This run uses the IHP SG13G2 PDK with a modified .lib file. The gates' delay, capacitance and power values were changed, so the results differ from those of the original IHP SG13G2. The other PDK files (.lef, .gds, wire RC) are unchanged.

===== src/rtl/fetch_unit_pkg.sv =====
// Shared types and defaults for the 3BC fetch sequencer.
package fetch_unit_pkg;
    localparam int PC_W_DEF   = 10;
    localparam int LUT_IW_DEF = 3;
    localparam int CYC_W_DEF  = 16;

    // Encoding of the halt instruction that makes Ctrl raise Ack.
    localparam logic [8:0] kHALT = 9'h1FF;

    typedef enum logic [1:0] {
        IDLE = 2'd0,
        ARM  = 2'd1,
        RUN  = 2'd2,
        HALT = 2'd3
    } fetch_state_t;
endpackage


===== src/rtl/fetch_unit_if.sv =====
// Fetch handshake bundle: Start/Done, Ctrl decode inputs and PC/status outputs.
interface fetch_unit_if
    import fetch_unit_pkg::*;
#(
    parameter int PC_W   = PC_W_DEF,
    parameter int LUT_IW = LUT_IW_DEF,
    parameter int CYC_W  = CYC_W_DEF
);
    logic              Start;
    logic [PC_W-1:0]   StartAddr;
    logic              Stall;
    logic              Ack;
    logic              BranchTkn;
    logic [LUT_IW-1:0] TargetIdx;
    logic [PC_W-1:0]   ProgCtr;
    logic              Running;
    logic              Done;
    logic [CYC_W-1:0]  CycleCt;

    modport master (
        output Start, StartAddr, Stall, Ack, BranchTkn, TargetIdx,
        input  ProgCtr, Running, Done, CycleCt
    );

    modport slave (
        input  Start, StartAddr, Stall, Ack, BranchTkn, TargetIdx,
        output ProgCtr, Running, Done, CycleCt
    );
endinterface


===== src/rtl/fetch_unit_jump_lut.sv =====
// Combinational jump-target table; contents belong to the loaded program.
module jump_lut
    import fetch_unit_pkg::*;
#(
    parameter int PC_W   = PC_W_DEF,
    parameter int LUT_IW = LUT_IW_DEF
) (
    input  logic [LUT_IW-1:0] idx,
    output logic [PC_W-1:0]   target
);
    always_comb begin
        target = '0;
        case (int'(idx))
            0:       target = PC_W'('h100);
            1:       target = PC_W'('h180);
            2:       target = PC_W'('h200);
            3:       target = PC_W'('h120);
            default: target = '0;
        endcase
    end
endmodule


===== src/rtl/fetch_unit.sv =====
// Program counter / fetch sequencer: state register, PC, RUN-cycle counter
// and the next-PC mux fed by the jump LUT.
module fetch_unit
    import fetch_unit_pkg::*;
#(
    parameter int PC_W   = PC_W_DEF,
    parameter int LUT_IW = LUT_IW_DEF,
    parameter int CYC_W  = CYC_W_DEF
) (
    input logic         Clk,
    input logic         Reset_n,
    fetch_unit_if.slave bus
);
    fetch_state_t     state;
    logic [PC_W-1:0]  pc;
    logic [PC_W-1:0]  target;
    logic [CYC_W-1:0] cycles;
    logic             done;

    jump_lut #(.PC_W(PC_W), .LUT_IW(LUT_IW)) u_lut (
        .idx    (bus.TargetIdx),
        .target (target)
    );

    always_ff @(posedge Clk or negedge Reset_n) begin
        if (!Reset_n) begin
            state  <= IDLE;
            pc     <= '0;
            cycles <= '0;
            done   <= 1'b0;
        end else begin
            case (state)
                IDLE: if (bus.Start) state <= ARM;
                ARM: begin
                    pc     <= bus.StartAddr;
                    cycles <= '0;
                    done   <= 1'b0;
                    if (!bus.Start) state <= RUN;
                end
                RUN: begin
                    // Every RUN edge counts, stalled or not; saturate rather than wrap.
                    if (cycles != '1) cycles <= cycles + CYC_W'(1);
                    if (bus.Start) begin
                        state <= ARM;
                    end else if (bus.Stall) begin
                        state <= RUN;
                    end else if (bus.Ack) begin
                        state <= HALT;
                        done  <= 1'b1;
                    end else if (bus.BranchTkn) begin
                        pc <= target;
                    end else begin
                        pc <= pc + PC_W'(1);
                    end
                end
                HALT: if (bus.Start) state <= ARM;
                default: state <= IDLE;
            endcase
        end
    end

    assign bus.ProgCtr = pc;
    assign bus.Running = (state == RUN);
    assign bus.Done    = done;
    assign bus.CycleCt = cycles;
endmodule


===== src/flat_wrapper.sv =====
// flat-port wrapper written by rule: the top's interface ports become plain ports
module fetch_unit_flat import fetch_unit_pkg::*;
#(
    parameter int PC_W   = PC_W_DEF,
    parameter int LUT_IW = LUT_IW_DEF,
    parameter int CYC_W  = CYC_W_DEF
)
  (Clk, Reset_n, bus_Start, bus_StartAddr, bus_Stall, bus_Ack, bus_BranchTkn, bus_TargetIdx, bus_ProgCtr, bus_Running, bus_Done, bus_CycleCt);
  fetch_unit_if #(.PC_W(PC_W), .LUT_IW(LUT_IW), .CYC_W(CYC_W)) bus_i ();
  input logic Clk;
  input logic Reset_n;
  input wire logic [$bits(bus_i.Start)-1:0] bus_Start;
  input wire logic [$bits(bus_i.StartAddr)-1:0] bus_StartAddr;
  input wire logic [$bits(bus_i.Stall)-1:0] bus_Stall;
  input wire logic [$bits(bus_i.Ack)-1:0] bus_Ack;
  input wire logic [$bits(bus_i.BranchTkn)-1:0] bus_BranchTkn;
  input wire logic [$bits(bus_i.TargetIdx)-1:0] bus_TargetIdx;
  output wire logic [$bits(bus_i.ProgCtr)-1:0] bus_ProgCtr;
  output wire logic [$bits(bus_i.Running)-1:0] bus_Running;
  output wire logic [$bits(bus_i.Done)-1:0] bus_Done;
  output wire logic [$bits(bus_i.CycleCt)-1:0] bus_CycleCt;
  assign bus_i.Start = bus_Start;
  assign bus_i.StartAddr = bus_StartAddr;
  assign bus_i.Stall = bus_Stall;
  assign bus_i.Ack = bus_Ack;
  assign bus_i.BranchTkn = bus_BranchTkn;
  assign bus_i.TargetIdx = bus_TargetIdx;
  assign bus_ProgCtr = bus_i.ProgCtr;
  assign bus_Running = bus_i.Running;
  assign bus_Done = bus_i.Done;
  assign bus_CycleCt = bus_i.CycleCt;
  fetch_unit #(.PC_W(PC_W), .LUT_IW(LUT_IW), .CYC_W(CYC_W)) u_core (.Clk(Clk), .Reset_n(Reset_n), .bus(bus_i));
endmodule

===== config.mk =====
export PLATFORM = ihp-sg13g2
export DESIGN_NAME = fetch_unit_flat
export DESIGN_NICKNAME = d
export VERILOG_FILES = /design/src/rtl/fetch_unit_pkg.sv /design/src/rtl/fetch_unit_if.sv /design/src/rtl/fetch_unit_jump_lut.sv /design/src/rtl/fetch_unit.sv /design/src/flat_wrapper.sv
export SDC_FILE = /design/constraint.sdc
export NUM_CORES = 1
export LEC_CHECK = 0
export BUFFER_PORTS_ARGS = -buffer_cell sg13g2_buf_1
export CORE_UTILIZATION = 50
export DETAILED_ROUTE_END_ITERATION = 6
export HOLD_SLACK_MARGIN = 0.1
export LIB_FILES = /design/modified/sg13g2_stdcell_typ_1p20V_25C.lib
export PLACE_DENSITY = 0.77
export RECOVER_POWER = 100
export SLEW_MARGIN = 20
export SYNTH_ARGS = -nofsm -noshare
export SYNTH_HDL_FRONTEND = slang
export SYNTH_HIERARCHICAL = 1
export SYNTH_SLANG_ARGS = --single-unit

===== constraint.sdc =====
create_clock -name Clk -period 1 [get_ports Clk]
set_input_delay 0.15 -clock Clk [delete_from_list [all_inputs] [get_ports Clk]]
set_output_delay 0.15 -clock Clk [all_outputs]
set_load 0.02 [all_outputs]

===== ihp-sg13g2_excerpts/config.mk =====
# From ihp-sg13g2/config.mk (excerpt)
# A value set with ?= is a default, which the design's own settings replace.
export DONT_USE_CELLS += \
sg13g2_lgcp_1 \
sg13g2_sighold \
sg13g2_slgcp_1 \
sg13g2_dfrbp_2
export CORE_MARGIN ?= 17.5
export PLACE_DENSITY ?= 0.65
export MIN_ROUTING_LAYER    ?= Metal2
export MAX_ROUTING_LAYER    ?= Metal5

===== ihp-sg13g2_excerpts/tech.lef =====
# From ihp-sg13g2/lef/sg13g2_tech.lef (excerpt)
LAYER Metal2
  TYPE ROUTING ;
  DIRECTION VERTICAL ;
  PITCH 0.48 ;
  WIDTH 0.20 ;
END Metal2
LAYER Metal3
  TYPE ROUTING ;
  DIRECTION HORIZONTAL ;
  PITCH 0.42 ;
  WIDTH 0.20 ;
END Metal3
LAYER Metal4
  TYPE ROUTING ;
  DIRECTION VERTICAL ;
  PITCH 0.48 ;
  WIDTH 0.20 ;
END Metal4
LAYER Metal5
  TYPE ROUTING ;
  DIRECTION HORIZONTAL ;
  PITCH 0.42 ;
  WIDTH 0.20 ;
END Metal5
# From ihp-sg13g2/lef/sg13g2_stdcell.lef (excerpt)
SITE CoreSite
  CLASS CORE ;
  SIZE 0.48 BY 3.78 ;
END CoreSite

===== ihp-sg13g2_excerpts/setRC.tcl =====
# From ihp-sg13g2/setRC.tcl (excerpt)
# kohm/um and pF/um, for estimates until the routed wires are extracted.
set_layer_rc -layer Metal2 -resistance 2.53519E-03 -capacitance 1.69121E-04
set_layer_rc -layer Metal3 -resistance 1.54329E-03 -capacitance 1.82832E-04
set_layer_rc -layer Metal4 -resistance 6.31424E-04 -capacitance 1.66454E-04
set_layer_rc -layer Metal5 -resistance 6.84051E-04 -capacitance 8.57431E-05
set_wire_rc -signal -resistance 2.07259E-03 -capacitance 1.73072E-04
set_wire_rc -clock -resistance 2.48603E-03 -capacitance 1.44812E-04

===== ihp-sg13g2_excerpts/modified/cells.lib =====
/* modified .lib (not the original values) */
/* An excerpt, not the whole library; the values are the modified ones that the flow read. It holds,
   for a selection of cell families, the type with the most instances after synthesis. Some cells of
   the worst setup path after layout are included. Delay tables are given for some arcs of that
   path, cut to the rows and columns near its slews and loads. The other tables are samples, cut to
   their first index points. Everything else is left out. */
/* /design/modified/sg13g2_stdcell_typ_1p20V_25C.lib (modified) */
library (sg13g2_stdcell_typ_1p20V_25C) {
  delay_model : table_lookup;
  capacitive_load_unit (1,pf);
  leakage_power_unit : "1pW";
  time_unit : "1ns";
  voltage_unit : "1V";
  nom_voltage : 1.2;
  power_lut_template (POWER_7x7ds1) {
    variable_1 : input_transition_time;
    variable_2 : total_output_net_capacitance;
  }
  lu_table_template (TIMING_DELAY_7x7ds1) {
    variable_1 : input_net_transition;
    variable_2 : total_output_net_capacitance;
  }
  power_lut_template (passive_POWER_7x1ds1) {
    variable_1 : input_transition_time;
  }
  cell (sg13g2_a21oi_1) {
    area : 9.072;
    cell_leakage_power : 131.649;
    pin (Y) {
      direction : "output";
      function : "!((A1*A2)+B1)";
      internal_power () {
        related_pin : "B1";
        rise_power (POWER_7x7ds1) {
          index_1 ("0.0186, 0.0966, 0.174");
          index_2 ("0.001, 0.0234");
          values ( \
            "0.00205045, 0.00245955", \
            "0.0019961, 0.00223201", \
            "0.0021369, 0.00216202" \
          );
        }
      }
    }
    pin (A1) {
      direction : "input";
      capacitance : 0.00331531;
    }
    pin (A2) {
      direction : "input";
      capacitance : 0.00335444;
    }
    pin (B1) {
      direction : "input";
      capacitance : 0.00316612;
    }
  }
  cell (sg13g2_a21oi_2) {
    area : 14.5152;
    pin (Y) {
      direction : "output";
      function : "!((A1*A2)+B1)";
      timing () {
        related_pin : "A2";
        timing_sense : negative_unate;
        timing_type : combinational;
        cell_rise (TIMING_DELAY_7x7ds1) {
          index_1 ("0.0186, 0.0966");
          index_2 ("0.001, 0.0468");
          values ( \
            "0.0504854, 0.183866", \
            "0.0777631, 0.216667" \
          );
        }
      }
    }
    pin (A1) {
      direction : "input";
      capacitance : 0.00639434;
    }
    pin (A2) {
      direction : "input";
      capacitance : 0.00668831;
    }
    pin (B1) {
      direction : "input";
      capacitance : 0.00620412;
    }
  }
  cell (sg13g2_and2_1) {
    area : 9.072;
    cell_leakage_power : 184.397;
    pin (X) {
      direction : "output";
      function : "(A*B)";
      timing () {
        related_pin : "A";
        timing_sense : positive_unate;
        timing_type : combinational;
        cell_rise (TIMING_DELAY_7x7ds1) {
          index_1 ("0.0186, 0.0966, 0.174");
          index_2 ("0.001, 0.0234");
          values ( \
            "0.0596677, 0.121574", \
            "0.0886385, 0.151421", \
            "0.10765, 0.171176" \
          );
        }
      }
    }
    pin (A) {
      direction : "input";
      capacitance : 0.00233916;
    }
    pin (B) {
      direction : "input";
      capacitance : 0.00233323;
    }
  }
  cell (sg13g2_buf_1) {
    area : 7.2576;
    cell_leakage_power : 212.912;
    pin (X) {
      direction : "output";
      function : "A";
    }
    pin (A) {
      direction : "input";
      capacitance : 0.00289714;
    }
  }
  cell (sg13g2_buf_2) {
    area : 9.072;
    pin (X) {
      direction : "output";
      function : "A";
      timing () {
        related_pin : "A";
        timing_sense : positive_unate;
        timing_type : combinational;
        cell_fall (TIMING_DELAY_7x7ds1) {
          index_1 ("0.0966, 0.174");
          index_2 ("0.001, 0.0468");
          values ( \
            "0.125554, 0.206592", \
            "0.156325, 0.23982" \
          );
        }
      }
    }
    pin (A) {
      direction : "input";
      capacitance : 0.00335265;
    }
  }
  cell (sg13g2_dfrbpq_1) {
    area : 48.9888;
    cell_leakage_power : 653.46;
    pin (Q) {
      direction : "output";
      function : "IQ";
    }
    pin (CLK) {
      direction : "input";
      capacitance : 0.00293586;
      internal_power () {
        rise_power (passive_POWER_7x1ds1) {
          index_1 ("0.0186, 0.0966, 0.174");
          values ( \
            "0.0082851, 0.00799537, 0.00801517" \
          );
        }
      }
    }
    pin (D) {
      direction : "input";
      capacitance : 0.0015048;
    }
    pin (RESET_B) {
      direction : "input";
      capacitance : 0.00539186;
    }
    ff (IQ,IQN) {
      clear : "RESET_B'";
      clocked_on : "CLK";
      next_state : "D";
    }
  }
  cell (sg13g2_dfrbpq_2) {
    area : 50.8032;
    pin (Q) {
      direction : "output";
      function : "IQ";
      timing () {
        related_pin : "CLK";
        timing_sense : non_unate;
        timing_type : rising_edge;
        cell_rise (TIMING_DELAY_7x7ds1) {
          index_1 ("0.0186, 0.0966");
          index_2 ("0.001, 0.0468");
          values ( \
            "0.15743, 0.22489", \
            "0.192726, 0.260178" \
          );
        }
      }
    }
    pin (CLK) {
      direction : "input";
      capacitance : 0.0029458;
    }
    pin (D) {
      direction : "input";
      capacitance : 0.00150868;
    }
    pin (RESET_B) {
      direction : "input";
      capacitance : 0.00543856;
    }
    ff (IQ,IQN) {
      clear : "RESET_B'";
      clocked_on : "CLK";
      next_state : "D";
    }
  }
  cell (sg13g2_inv_1) {
    area : 5.4432;
    cell_leakage_power : 62.3732;
    pin (Y) {
      direction : "output";
      function : "!(A)";
      timing () {
        related_pin : "A";
        timing_sense : negative_unate;
        timing_type : combinational;
        cell_rise (TIMING_DELAY_7x7ds1) {
          index_1 ("0.0186, 0.0966, 0.174");
          index_2 ("0.001, 0.0234, 0.039");
          values ( \
            "0.0240607, 0.0993294, 0.14992", \
            "0.0466051, 0.149033, 0.20164", \
            "0.0578674, 0.188405, 0.247147" \
          );
        }
      }
    }
    pin (A) {
      direction : "input";
      capacitance : 0.00275275;
    }
  }
  cell (sg13g2_mux2_1) {
    area : 18.144;
    cell_leakage_power : 275.9;
    pin (X) {
      direction : "output";
      function : "(!S*A0)+(S*A1)";
      timing () {
        related_pin : "A0";
        timing_sense : positive_unate;
        timing_type : combinational;
        cell_rise (TIMING_DELAY_7x7ds1) {
          index_1 ("0.0186, 0.0966");
          index_2 ("0.001, 0.0234, 0.039");
          values ( \
            "0.0754296, 0.142855, 0.185236", \
            "0.109336, 0.177079, 0.219553" \
          );
        }
      }
    }
    pin (A0) {
      direction : "input";
      capacitance : 0.00272494;
    }
    pin (A1) {
      direction : "input";
      capacitance : 0.00282692;
    }
    pin (S) {
      direction : "input";
      capacitance : 0.0049493;
    }
  }
  cell (sg13g2_nand2_1) {
    area : 7.2576;
    cell_leakage_power : 122.681;
    pin (Y) {
      direction : "output";
      function : "!(A*B)";
    }
    pin (A) {
      direction : "input";
      capacitance : 0.0031168;
    }
    pin (B) {
      direction : "input";
      capacitance : 0.00321637;
    }
  }
  cell (sg13g2_nand3b_1) {
    area : 12.7008;
    pin (Y) {
      direction : "output";
      function : "!(!A_N*B*C)";
      timing () {
        related_pin : "A_N";
        timing_sense : positive_unate;
        timing_type : combinational;
        cell_fall (TIMING_DELAY_7x7ds1) {
          index_1 ("0.0186, 0.0966, 0.174");
          index_2 ("0.001, 0.0234");
          values ( \
            "0.080717, 0.2269", \
            "0.114172, 0.260375", \
            "0.13476, 0.281042" \
          );
        }
      }
    }
    pin (A_N) {
      direction : "input";
      capacitance : 0.00240036;
    }
    pin (B) {
      direction : "input";
      capacitance : 0.00321094;
    }
    pin (C) {
      direction : "input";
      capacitance : 0.00322903;
    }
  }
  cell (sg13g2_nand4_1) {
    area : 10.8864;
    pin (Y) {
      direction : "output";
      function : "!(A*B*C*D)";
      timing () {
        related_pin : "C";
        timing_sense : negative_unate;
        timing_type : combinational;
        cell_fall (TIMING_DELAY_7x7ds1) {
          index_1 ("0.0186, 0.0966");
          index_2 ("0.001, 0.0234");
          values ( \
            "0.0839411, 0.272541", \
            "0.11113, 0.304328" \
          );
        }
      }
    }
    pin (A) {
      direction : "input";
      capacitance : 0.00310071;
    }
    pin (B) {
      direction : "input";
      capacitance : 0.00325117;
    }
    pin (C) {
      direction : "input";
      capacitance : 0.0032714;
    }
    pin (D) {
      direction : "input";
      capacitance : 0.00323929;
    }
  }
  cell (sg13g2_nor3_1) {
    area : 9.072;
    cell_leakage_power : 173.053;
    pin (Y) {
      direction : "output";
      function : "!(A+B+C)";
      timing () {
        related_pin : "A";
        timing_sense : negative_unate;
        timing_type : combinational;
        cell_rise (TIMING_DELAY_7x7ds1) {
          index_1 ("0.0186, 0.0966, 0.174");
          index_2 ("0.001, 0.0234, 0.039");
          values ( \
            "0.0775343, 0.278358, 0.416263", \
            "0.103363, 0.306014, 0.444352", \
            "0.11905, 0.32793, 0.466484" \
          );
        }
      }
    }
    pin (A) {
      direction : "input";
      capacitance : 0.00273999;
    }
    pin (B) {
      direction : "input";
      capacitance : 0.00275026;
    }
    pin (C) {
      direction : "input";
      capacitance : 0.00263787;
    }
  }
  cell (sg13g2_o21ai_1) {
    area : 9.072;
    cell_leakage_power : 243.149;
    pin (Y) {
      direction : "output";
      function : "!((A1+A2)*B1)";
      timing () {
        related_pin : "A1";
        timing_sense : negative_unate;
        timing_type : combinational;
        cell_rise (TIMING_DELAY_7x7ds1) {
          index_1 ("0.0186, 0.0966, 0.174");
          index_2 ("0.001, 0.0234, 0.039");
          values ( \
            "0.0741941, 0.248226, 0.367392", \
            "0.105837, 0.284196, 0.403676", \
            "0.126411, 0.314979, 0.434897" \
          );
        }
      }
      internal_power () {
        related_pin : "B1";
        rise_power (POWER_7x7ds1) {
          index_1 ("0.0186, 0.0966, 0.174");
          index_2 ("0.001, 0.0234, 0.039");
          values ( \
            "0.000914854, 0.00119228, 0.00118816", \
            "0.000832005, 0.00106478, 0.00108583", \
            "0.000912103, 0.000986637, 0.0010603" \
          );
        }
      }
    }
    pin (A1) {
      direction : "input";
      capacitance : 0.00279839;
    }
    pin (A2) {
      direction : "input";
      capacitance : 0.0027727;
    }
    pin (B1) {
      direction : "input";
      capacitance : 0.00266399;
    }
  }
  cell (sg13g2_or3_1) {
    area : 12.7008;
    cell_leakage_power : 119.485;
    pin (X) {
      direction : "output";
      function : "(A+B+C)";
    }
    pin (A) {
      direction : "input";
      capacitance : 0.00256829;
    }
    pin (B) {
      direction : "input";
      capacitance : 0.00250235;
    }
    pin (C) {
      direction : "input";
      capacitance : 0.00237905;
    }
  }
  cell (sg13g2_or4_2) {
    area : 16.3296;
    pin (X) {
      direction : "output";
      function : "(A+B+C+D)";
      timing () {
        related_pin : "D";
        timing_sense : positive_unate;
        timing_type : combinational;
        cell_fall (TIMING_DELAY_7x7ds1) {
          index_1 ("0.0186, 0.0966, 0.174");
          index_2 ("0.001, 0.0468, 0.078");
          values ( \
            "0.16627, 0.260061, 0.300447", \
            "0.18931, 0.282874, 0.323276", \
            "0.213139, 0.306993, 0.347216" \
          );
        }
      }
    }
    pin (A) {
      direction : "input";
      capacitance : 0.00254224;
    }
    pin (B) {
      direction : "input";
      capacitance : 0.00247018;
    }
    pin (C) {
      direction : "input";
      capacitance : 0.00243887;
    }
    pin (D) {
      direction : "input";
      capacitance : 0.00235428;
    }
  }
  cell (sg13g2_tielo) {
    area : 7.2576;
    cell_leakage_power : 58.4265;
    pin (L_LO) {
      direction : "output";
      function : "0";
    }
  }
  cell (sg13g2_xnor2_1) {
    area : 14.5152;
    cell_leakage_power : 313.575;
    pin (Y) {
      direction : "output";
      function : "!(A^B)";
      timing () {
        related_pin : "A";
        timing_sense : non_unate;
        timing_type : combinational;
        cell_rise (TIMING_DELAY_7x7ds1) {
          index_1 ("0.0186, 0.0966, 0.174");
          index_2 ("0.001, 0.0234, 0.039");
          values ( \
            "0.0407971, 0.139811, 0.20726", \
            "0.0614534, 0.163937, 0.231659", \
            "0.0742854, 0.184775, 0.253082" \
          );
        }
      }
    }
    pin (A) {
      direction : "input";
      capacitance : 0.00607153;
    }
    pin (B) {
      direction : "input";
      capacitance : 0.00549537;
    }
  }
}

# results with the modified .lib
## Word level (Yosys, flattened, before mapping)

Cells that the tools add are included.
W data, S select, Z words.

| storage, ports and cells | value |
|---|---|
| bits in registers | 29 |
| bits of input ports | 19 |
| output and inout port bits | 28 |
| word-level logic and storage cells | 47 |

| operators by class | value |
|---|---|
| add/subtract/negate cells | 2 |
| equality and inequality tests | 15 |
| multiplexer cells | 18 |
| reduce and logical (&&, ||, !) cells | 8 |

Operators with widths:

| operator | count |
|---|---|
| $mux W10 | 4 |
| $pmux W10 S4 | 1 |
| $pmux W16 S2 | 1 |
| $pmux W10 S2 | 1 |
| $add A16 B1 Y16 const B | 1 |
| $mux W16 | 1 |
| $ne A16 B16 Y1 const B | 1 |
| $add A10 B1 Y10 const B | 1 |
| $mux W2 | 5 |
| $ne A2 B2 Y1 const B | 5 |
| $reduce_and A4 Y1 | 2 |
| $eq A3 B2 Y1 const B | 2 |
| $pmux W2 S3 | 1 |
| $eq A2 B2 Y1 const B | 2 |
| $ne A2 B1 Y1 const B | 2 |
| $ne A4 B4 Y1 const B | 1 |
| $eq A3 B1 Y1 const B | 1 |
| $logic_not A3 Y1 | 1 |
| $mux W1 | 3 |
| $reduce_and A3 Y1 | 1 |
| $eq A2 B1 Y1 const B | 1 |
| $logic_not A2 Y1 | 1 |
| $pmux W1 S2 | 1 |
| $reduce_and A2 Y1 | 1 |
| 2 further kinds | 2 |

## Longest topological paths before layout

| logic depth | value |
|---|---|
| word-level depth | 7 |
| depth in mapped cells | 7 |

## Cells and area by module

Netlist, hierarchy kept.

Modules (own cells, without submodules):

| module | times used | cells each | area an instance (sq um) | seq. area each (sq um) |
|---|---|---|---|---|
| fetch_unit | 1 | 239 | 3434.5 | 1420.7 |
| jump_lut | 1 | 13 | 130.6 | 0.0 |

## Worst setup path after synthesis

Ideal clock, no wire load.

| path | value |
|---|---|
| path kind | flip-flop to flip-flop |
| start | register u_core.cycles[0] (netlist: u_core/bus.CycleCt[0]) |
| end | register u_core.cycles[5] (netlist: u_core/bus.CycleCt[5]) |
| setup time | 130 ps |
| data arrival time | 1026 ps |
| setup slack | -156 ps |
| stages on the path, launching flop included | 8 |
| cells stage by stage | dfrbpq_1 and3_1 buf_8 nand3b_1 buf_4 o21ai_1 nor2_1 a221oi_1 |

| between the ends | value |
|---|---|
| word-level cells in the longest chain between the ends | 3 |
| elaborated cells on any way between the ends | 6 |
| classes of those cells | 1 x add/sub; 2 x eq/ne; 2 x mux; 1 x reduce/logical |

RTL lines:

| element | line | text |
|---|---|---|
| start: declaration | fetch_unit.sv:17 | `logic [CYC_W-1:0] cycles;` |
| start signal: assignment | fetch_unit.sv:42 | `if (cycles != '1) cycles <= cycles + CYC_W'(1);` |
| $add A16 B1 Y16 or $ne A16 B16 Y1 (tied branches) | fetch_unit.sv:42 |  |
| $mux W16 or $ne A2 B1 Y1 (tied branches) | - |  |
| $pmux W16 S2 or $reduce_and A2 Y1 (tied branches) | - |  |

Several ways; a longest one is shown, not always the timed one. The select of a mux whose other input is x is not followed.
A chain may end at the register's enable or synchronous reset.

## Worst setup path in the final report

| path | value |
|---|---|
| start | register u_core.cycles[7] (netlist: u_core/bus.CycleCt[7]) |
| end | register u_core.cycles[14] (netlist: u_core/bus.CycleCt[14]) |

The elaborated chain is that of the path after synthesis.

## The excerpt's cells in the synthesized netlist

Cells by type:

| cell | count | area of all instances (sq um) |
|---|---|---|
| a21oi_1 | 33 | 299.4 |
| dfrbpq_1 | 29 | 1420.7 |
| nand2_1 | 24 | 174.2 |
| o21ai_1 | 21 | 190.5 |
| nor3_1 | 17 | 154.2 |
| inv_1 | 15 | 81.6 |
| buf_1 | 13 | 94.3 |
| xnor2_1 | 5 | 72.6 |
| or3_1 | 5 | 63.5 |
| nand4_1 | 5 | 54.4 |
| and2_1 | 4 | 36.3 |
| mux2_1 | 1 | 18.1 |
| or4_2 | 1 | 16.3 |
| nand3b_1 | 1 | 12.7 |
| tielo | 1 | 7.3 |
| types not in the excerpt (17) | 77 | 868.9 |
| all cells | 252 | 3565.1 |

## Slew, load and delay along the final worst setup path

Loads are pin plus wire capacitance. Wire resistance can move a delay away from a plain table lookup.

| start of the path | value |
|---|---|
| path kind | flip-flop to flip-flop |
| launch clock arrival | 0.3096 ns |

Arc by arc:

| cell | arc | transitions | input wire delay (ns) | input transition (ns) | fanout | output load (pF) | cell delay (ns) |
|---|---|---|---|---|---|---|---|
| dfrbpq_2 | CLK -> Q | rise -> rise | 0.0000 | 0.0523 | 2 | 0.0084 | 0.1836 |
| nand4_1 | C -> Y | rise -> fall | 0.0000 | 0.0301 | 2 | 0.0110 | 0.1723 |
| nand3b_1 | A_N -> Y | fall -> fall | 0.0002 | 0.1603 | 4 | 0.0165 | 0.2323 |
| buf_2 | A -> X | fall -> fall | 0.0002 | 0.1683 | 6 | 0.0273 | 0.2017 |
| or4_2 | D -> X | fall -> fall | 0.0004 | 0.0737 | 1 | 0.0093 | 0.1995 |
| a21oi_2 | A2 -> Y | fall -> rise | 0.0001 | 0.0547 | 1 | 0.0025 | 0.0676 |

| end of the path | value |
|---|---|
| data arrival time | 1.3675 ns |
| required time | 1.2010 ns |
| setup slack | -0.1665 ns |

# results with the modified .lib
==> results.sh <==
export IMPL_p_switching_uw=742
export IMPL_max_freq_mhz=857
export IMPL_place_congestion=0.475
export IMPL_core_area_um2=6670
export IMPL_hp_class="in -> reg"
export IMPL_grt_usage_pct=7.84
export IMPL_sw_frac_of_total_pct=31.0
export IMPL_taps=0
export IMPL_crit_fanout=6
export IMPL_ys_flop_type="dfrbpq_1"
export IMPL_drv_fanout=0
export IMPL_grt_pass1_wl_um=12700
export IMPL_io_pins=47
export IMPL_numPortBuffers=46
export IMPL_grt_overflow=0
export IMPL_dieArea_um2=14300
export IMPL_crit_required_ns=1.20
export IMPL_end_kind="flop"
export IMPL_final_max_slew_viol_count=0
export IMPL_synth_cell_types=32
export IMPL_grt_antenna_before_repair=0
export IMPL_dr_wl_metal3_um=3470
export IMPL_vdd_ir_drop_max_mv=5.75
export IMPL_syn_to_final_growth_pct=38.0
export IMPL_cts_root_buf="buf_4"
export IMPL_cts_sinks=29
export IMPL_comb_power_share_pct=23.4
export IMPL_fin_crit_sh_pct=117
export IMPL_fp_row_count=21
export IMPL_tns_ns=-1.49
export IMPL_power_density_nw_per_um2=486
export IMPL_max_slew_margin_pct=86.7
export IMPL_power_frac_clock_pct=22.0
export IMPL_rsz0062_at_grt="yes"
export IMPL_place_ws_ns=-0.173
export IMPL_die_w_um=119
export IMPL_viasPerCell=5.83
export IMPL_synthTopCellsByArea="dfrbpq_1 (40%), a21oi_1 (8.4%), o21ai_1 (5.3%), nand2_1 (4.9%), nor3_1 (4.3%)"
export IMPL_clkTransAtPathRegs_ns=0.06
export IMPL_yosys_area_top_type="dfrbpq_1"
export IMPL_synth_avg_cell_area_um2=14.1
export IMPL_yosysMostFrequentCell="a21oi_1"
export IMPL_grt_max_degree=9
export IMPL_numCtsBuffers=9
export IMPL_cts_path_max_buffers=2
export IMPL_design_area_um2=4920
export IMPL_netlist_area_um2=3570
export IMPL_drtAntennaViolNets=0
export IMPL_drv_cap=0
export IMPL_p_seq_share_pct=54.6
export IMPL_status="finished, violations left"
export IMPL_dpl_hpwl_um=6080
export IMPL_layout_min_cycle_time_ns=1.17
export IMPL_route_detailed_drc=0
export IMPL_tightestPinTransition_ns=0.335
export IMPL_synth_seq_area_share_pct=39.8
export IMPL_final_nets=389
export IMPL_ys_seq_elements=29
export IMPL_start_util_pct=53.5
export IMPL_insertion_delay_ns=0.31
export IMPL_p_int_mw=1.65
export IMPL_finalClockSkew_ns=0.00960
export IMPL_p_leak_nw=185
export IMPL_p_total_mw=2.39
export IMPL_setup_slack_ns=-0.167
export IMPL_routed_wl_um=8250
export IMPL_avgRoutedWirePerCell_um=22.0
export IMPL_ys_top_cells_by_count="a21oi_1 (33), dfrbpq_1 (29), nand2_1 (24)"
export IMPL_crit_arrival_ns=1.37
export IMPL_first_pass_iters=4
export IMPL_ctsHtreeMaxLevel=3
export IMPL_synthCells=252
export IMPL_violations="negative setup slack"
export IMPL_drive_gt1_share_pct=26.1
export IMPL_dpl_cell_area_um2=4280
export IMPL_die_y_um=119
export IMPL_cts_tree="built"
export IMPL_crit_type="reg -> reg"
export IMPL_vias=2188
export IMPL_hold_viol_final=0
export IMPL_wl_metal2_um=4580
export IMPL_antenna_cells=0
export IMPL_synth_top_area_share_pct=39.8
export IMPL_utilization_pct=73.8
export IMPL_setup_viol=21
export IMPL_synth_warnings=5
export IMPL_metal4RoutedLength_um=198
export IMPL_grt_pass1_vias=2086
export IMPL_worstSetupStartpointType="flop"
export IMPL_dr_first_iter_drc_count=136
==> through the flow <==
step | hold slack (ns) | std cells
floorplan | 0.201 | 257
global placement | 0.285 | 348
detailed placement | 0.304 | 348
CTS | 0.103 | 371
global route | 0.101 | 375
finish | 0.119 | 375
==> path summary, 6_finish.rpt <==
path	start	end	slack, ns	cells past startpoint
hold reg to reg	u_core/bus.Done	u_core/bus.Done	0.31	2
min in group asynchronous	Reset_n	u_core/bus.CycleCt[6]	0.18	1
max in group asynchronous	Reset_n	u_core/bus.ProgCtr[2]	0.39	2
hold / removal	bus_Start	u_core/state[1]	0.12	3
setup / recovery	u_core/bus.CycleCt[7]	u_core/bus.CycleCt[14]	-0.17	5
setup reg to reg	u_core/bus.CycleCt[7]	u_core/bus.CycleCt[14]	-0.17	5
==> layer usage <==
metal   track usage (%)  share of wire (%)
Metal3             11.7                 42
Metal4                0                2.4
Metal5                0                  0
Metal2             20.7                 56
==> repair_timing <==
| item | 4_1_cts | 5_1_grt |
|---|---|---|
| hold buffers | 5 | 0 |
| resized for setup | 37 | 46 |
| endpoints found under the hold margin | 5 | 0 |
| setup buffers | 2 | 6 |
| pin swaps | 5 | 13 |
| setup endpoints to repair | 32 | 40 |
==> critical path: stages (launching register included) <==
cell	delay, ns
dfrbpq_2	0.18
nand4_1	0.17
nand3b_1	0.23
buf_2	0.20
or4_2	0.20
a21oi_2	0.07
==> registers in the layout (all words and copies together), names as in the netlist <==
name                flops
u_core/bus.ProgCtr     10
u_core/bus.Done         1
u_core/bus.CycleCt     16
u_core/state            2
==> logic make-up (layout without fill, tap and decap cells) <==
| group | count (synthesis) | count (layout) | share of synthesized area, % |
|---|---|---|---|
| buffers and inverters | 36 | 154 | 8.24 |
| AOI/OAI and AO/OA | 74 | 74 | 21.0 |
| xor gates and xnor gates | 6 | 6 | 2.44 |
| muxes | 1 | 1 | 0.509 |
| other | 1 | 6 | 0.204 |
| DFF | 29 | 29 | 39.8 |
| and+or+nand+nor | 105 | 105 | 27.8 |
==> cell type report <==
class | instances | area (um^2)
clock buffers | 12 | 152
inverters | 17 | 111
fillers | 324 | 1750
flip-flops and latches | 29 | 1450
multi-input cells | 186 | 1920
repair buffers | 121 | 1220
tie cells | 6 | 43.5
clock inverters | 4 | 21.8
==> cell usage in the layout (no fill, tap or decap), types with 2 or more instances in the layout <==
master / count
buf_4: 12
and3_1: 2
a22oi_1: 5
and2_1: 4
inv_4: 3
nor3_1: 12
nor2b_1: 7
a21o_1: 8
buf_1: 69
buf_8: 13
a221oi_1: 7
nand2_1: 23
dfrbpq_1: 14
nor2_2: 3
a21oi_1: 30
dlygate4sd3_1: 5
nor4_1: 2
o21ai_1: 21
and4_2: 2
nand4_1: 5
dfrbpq_2: 15
nor3_2: 9
inv_1: 17
xnor2_1: 5
nor2_1: 12
nand3_1: 7
or3_1: 5
and4_1: 2
nand2b_1: 5
tielo: 6
buf_2: 34
a21oi_2: 3
==> power groups by stage <==
stage | registers, mW | logic, mW | clock network [mW]
floorplan | 1.38 | 0.229 | 0
global placement | 1.31 | 0.465 | 0
detailed placement | 1.32 | 0.477 | 0
CTS | 1.30 | 0.505 | 0.534
global route | 1.31 | 0.623 | 0.593
finish | 1.31 | 0.559 | 0.526
Power figures use the tool's default switching activity.
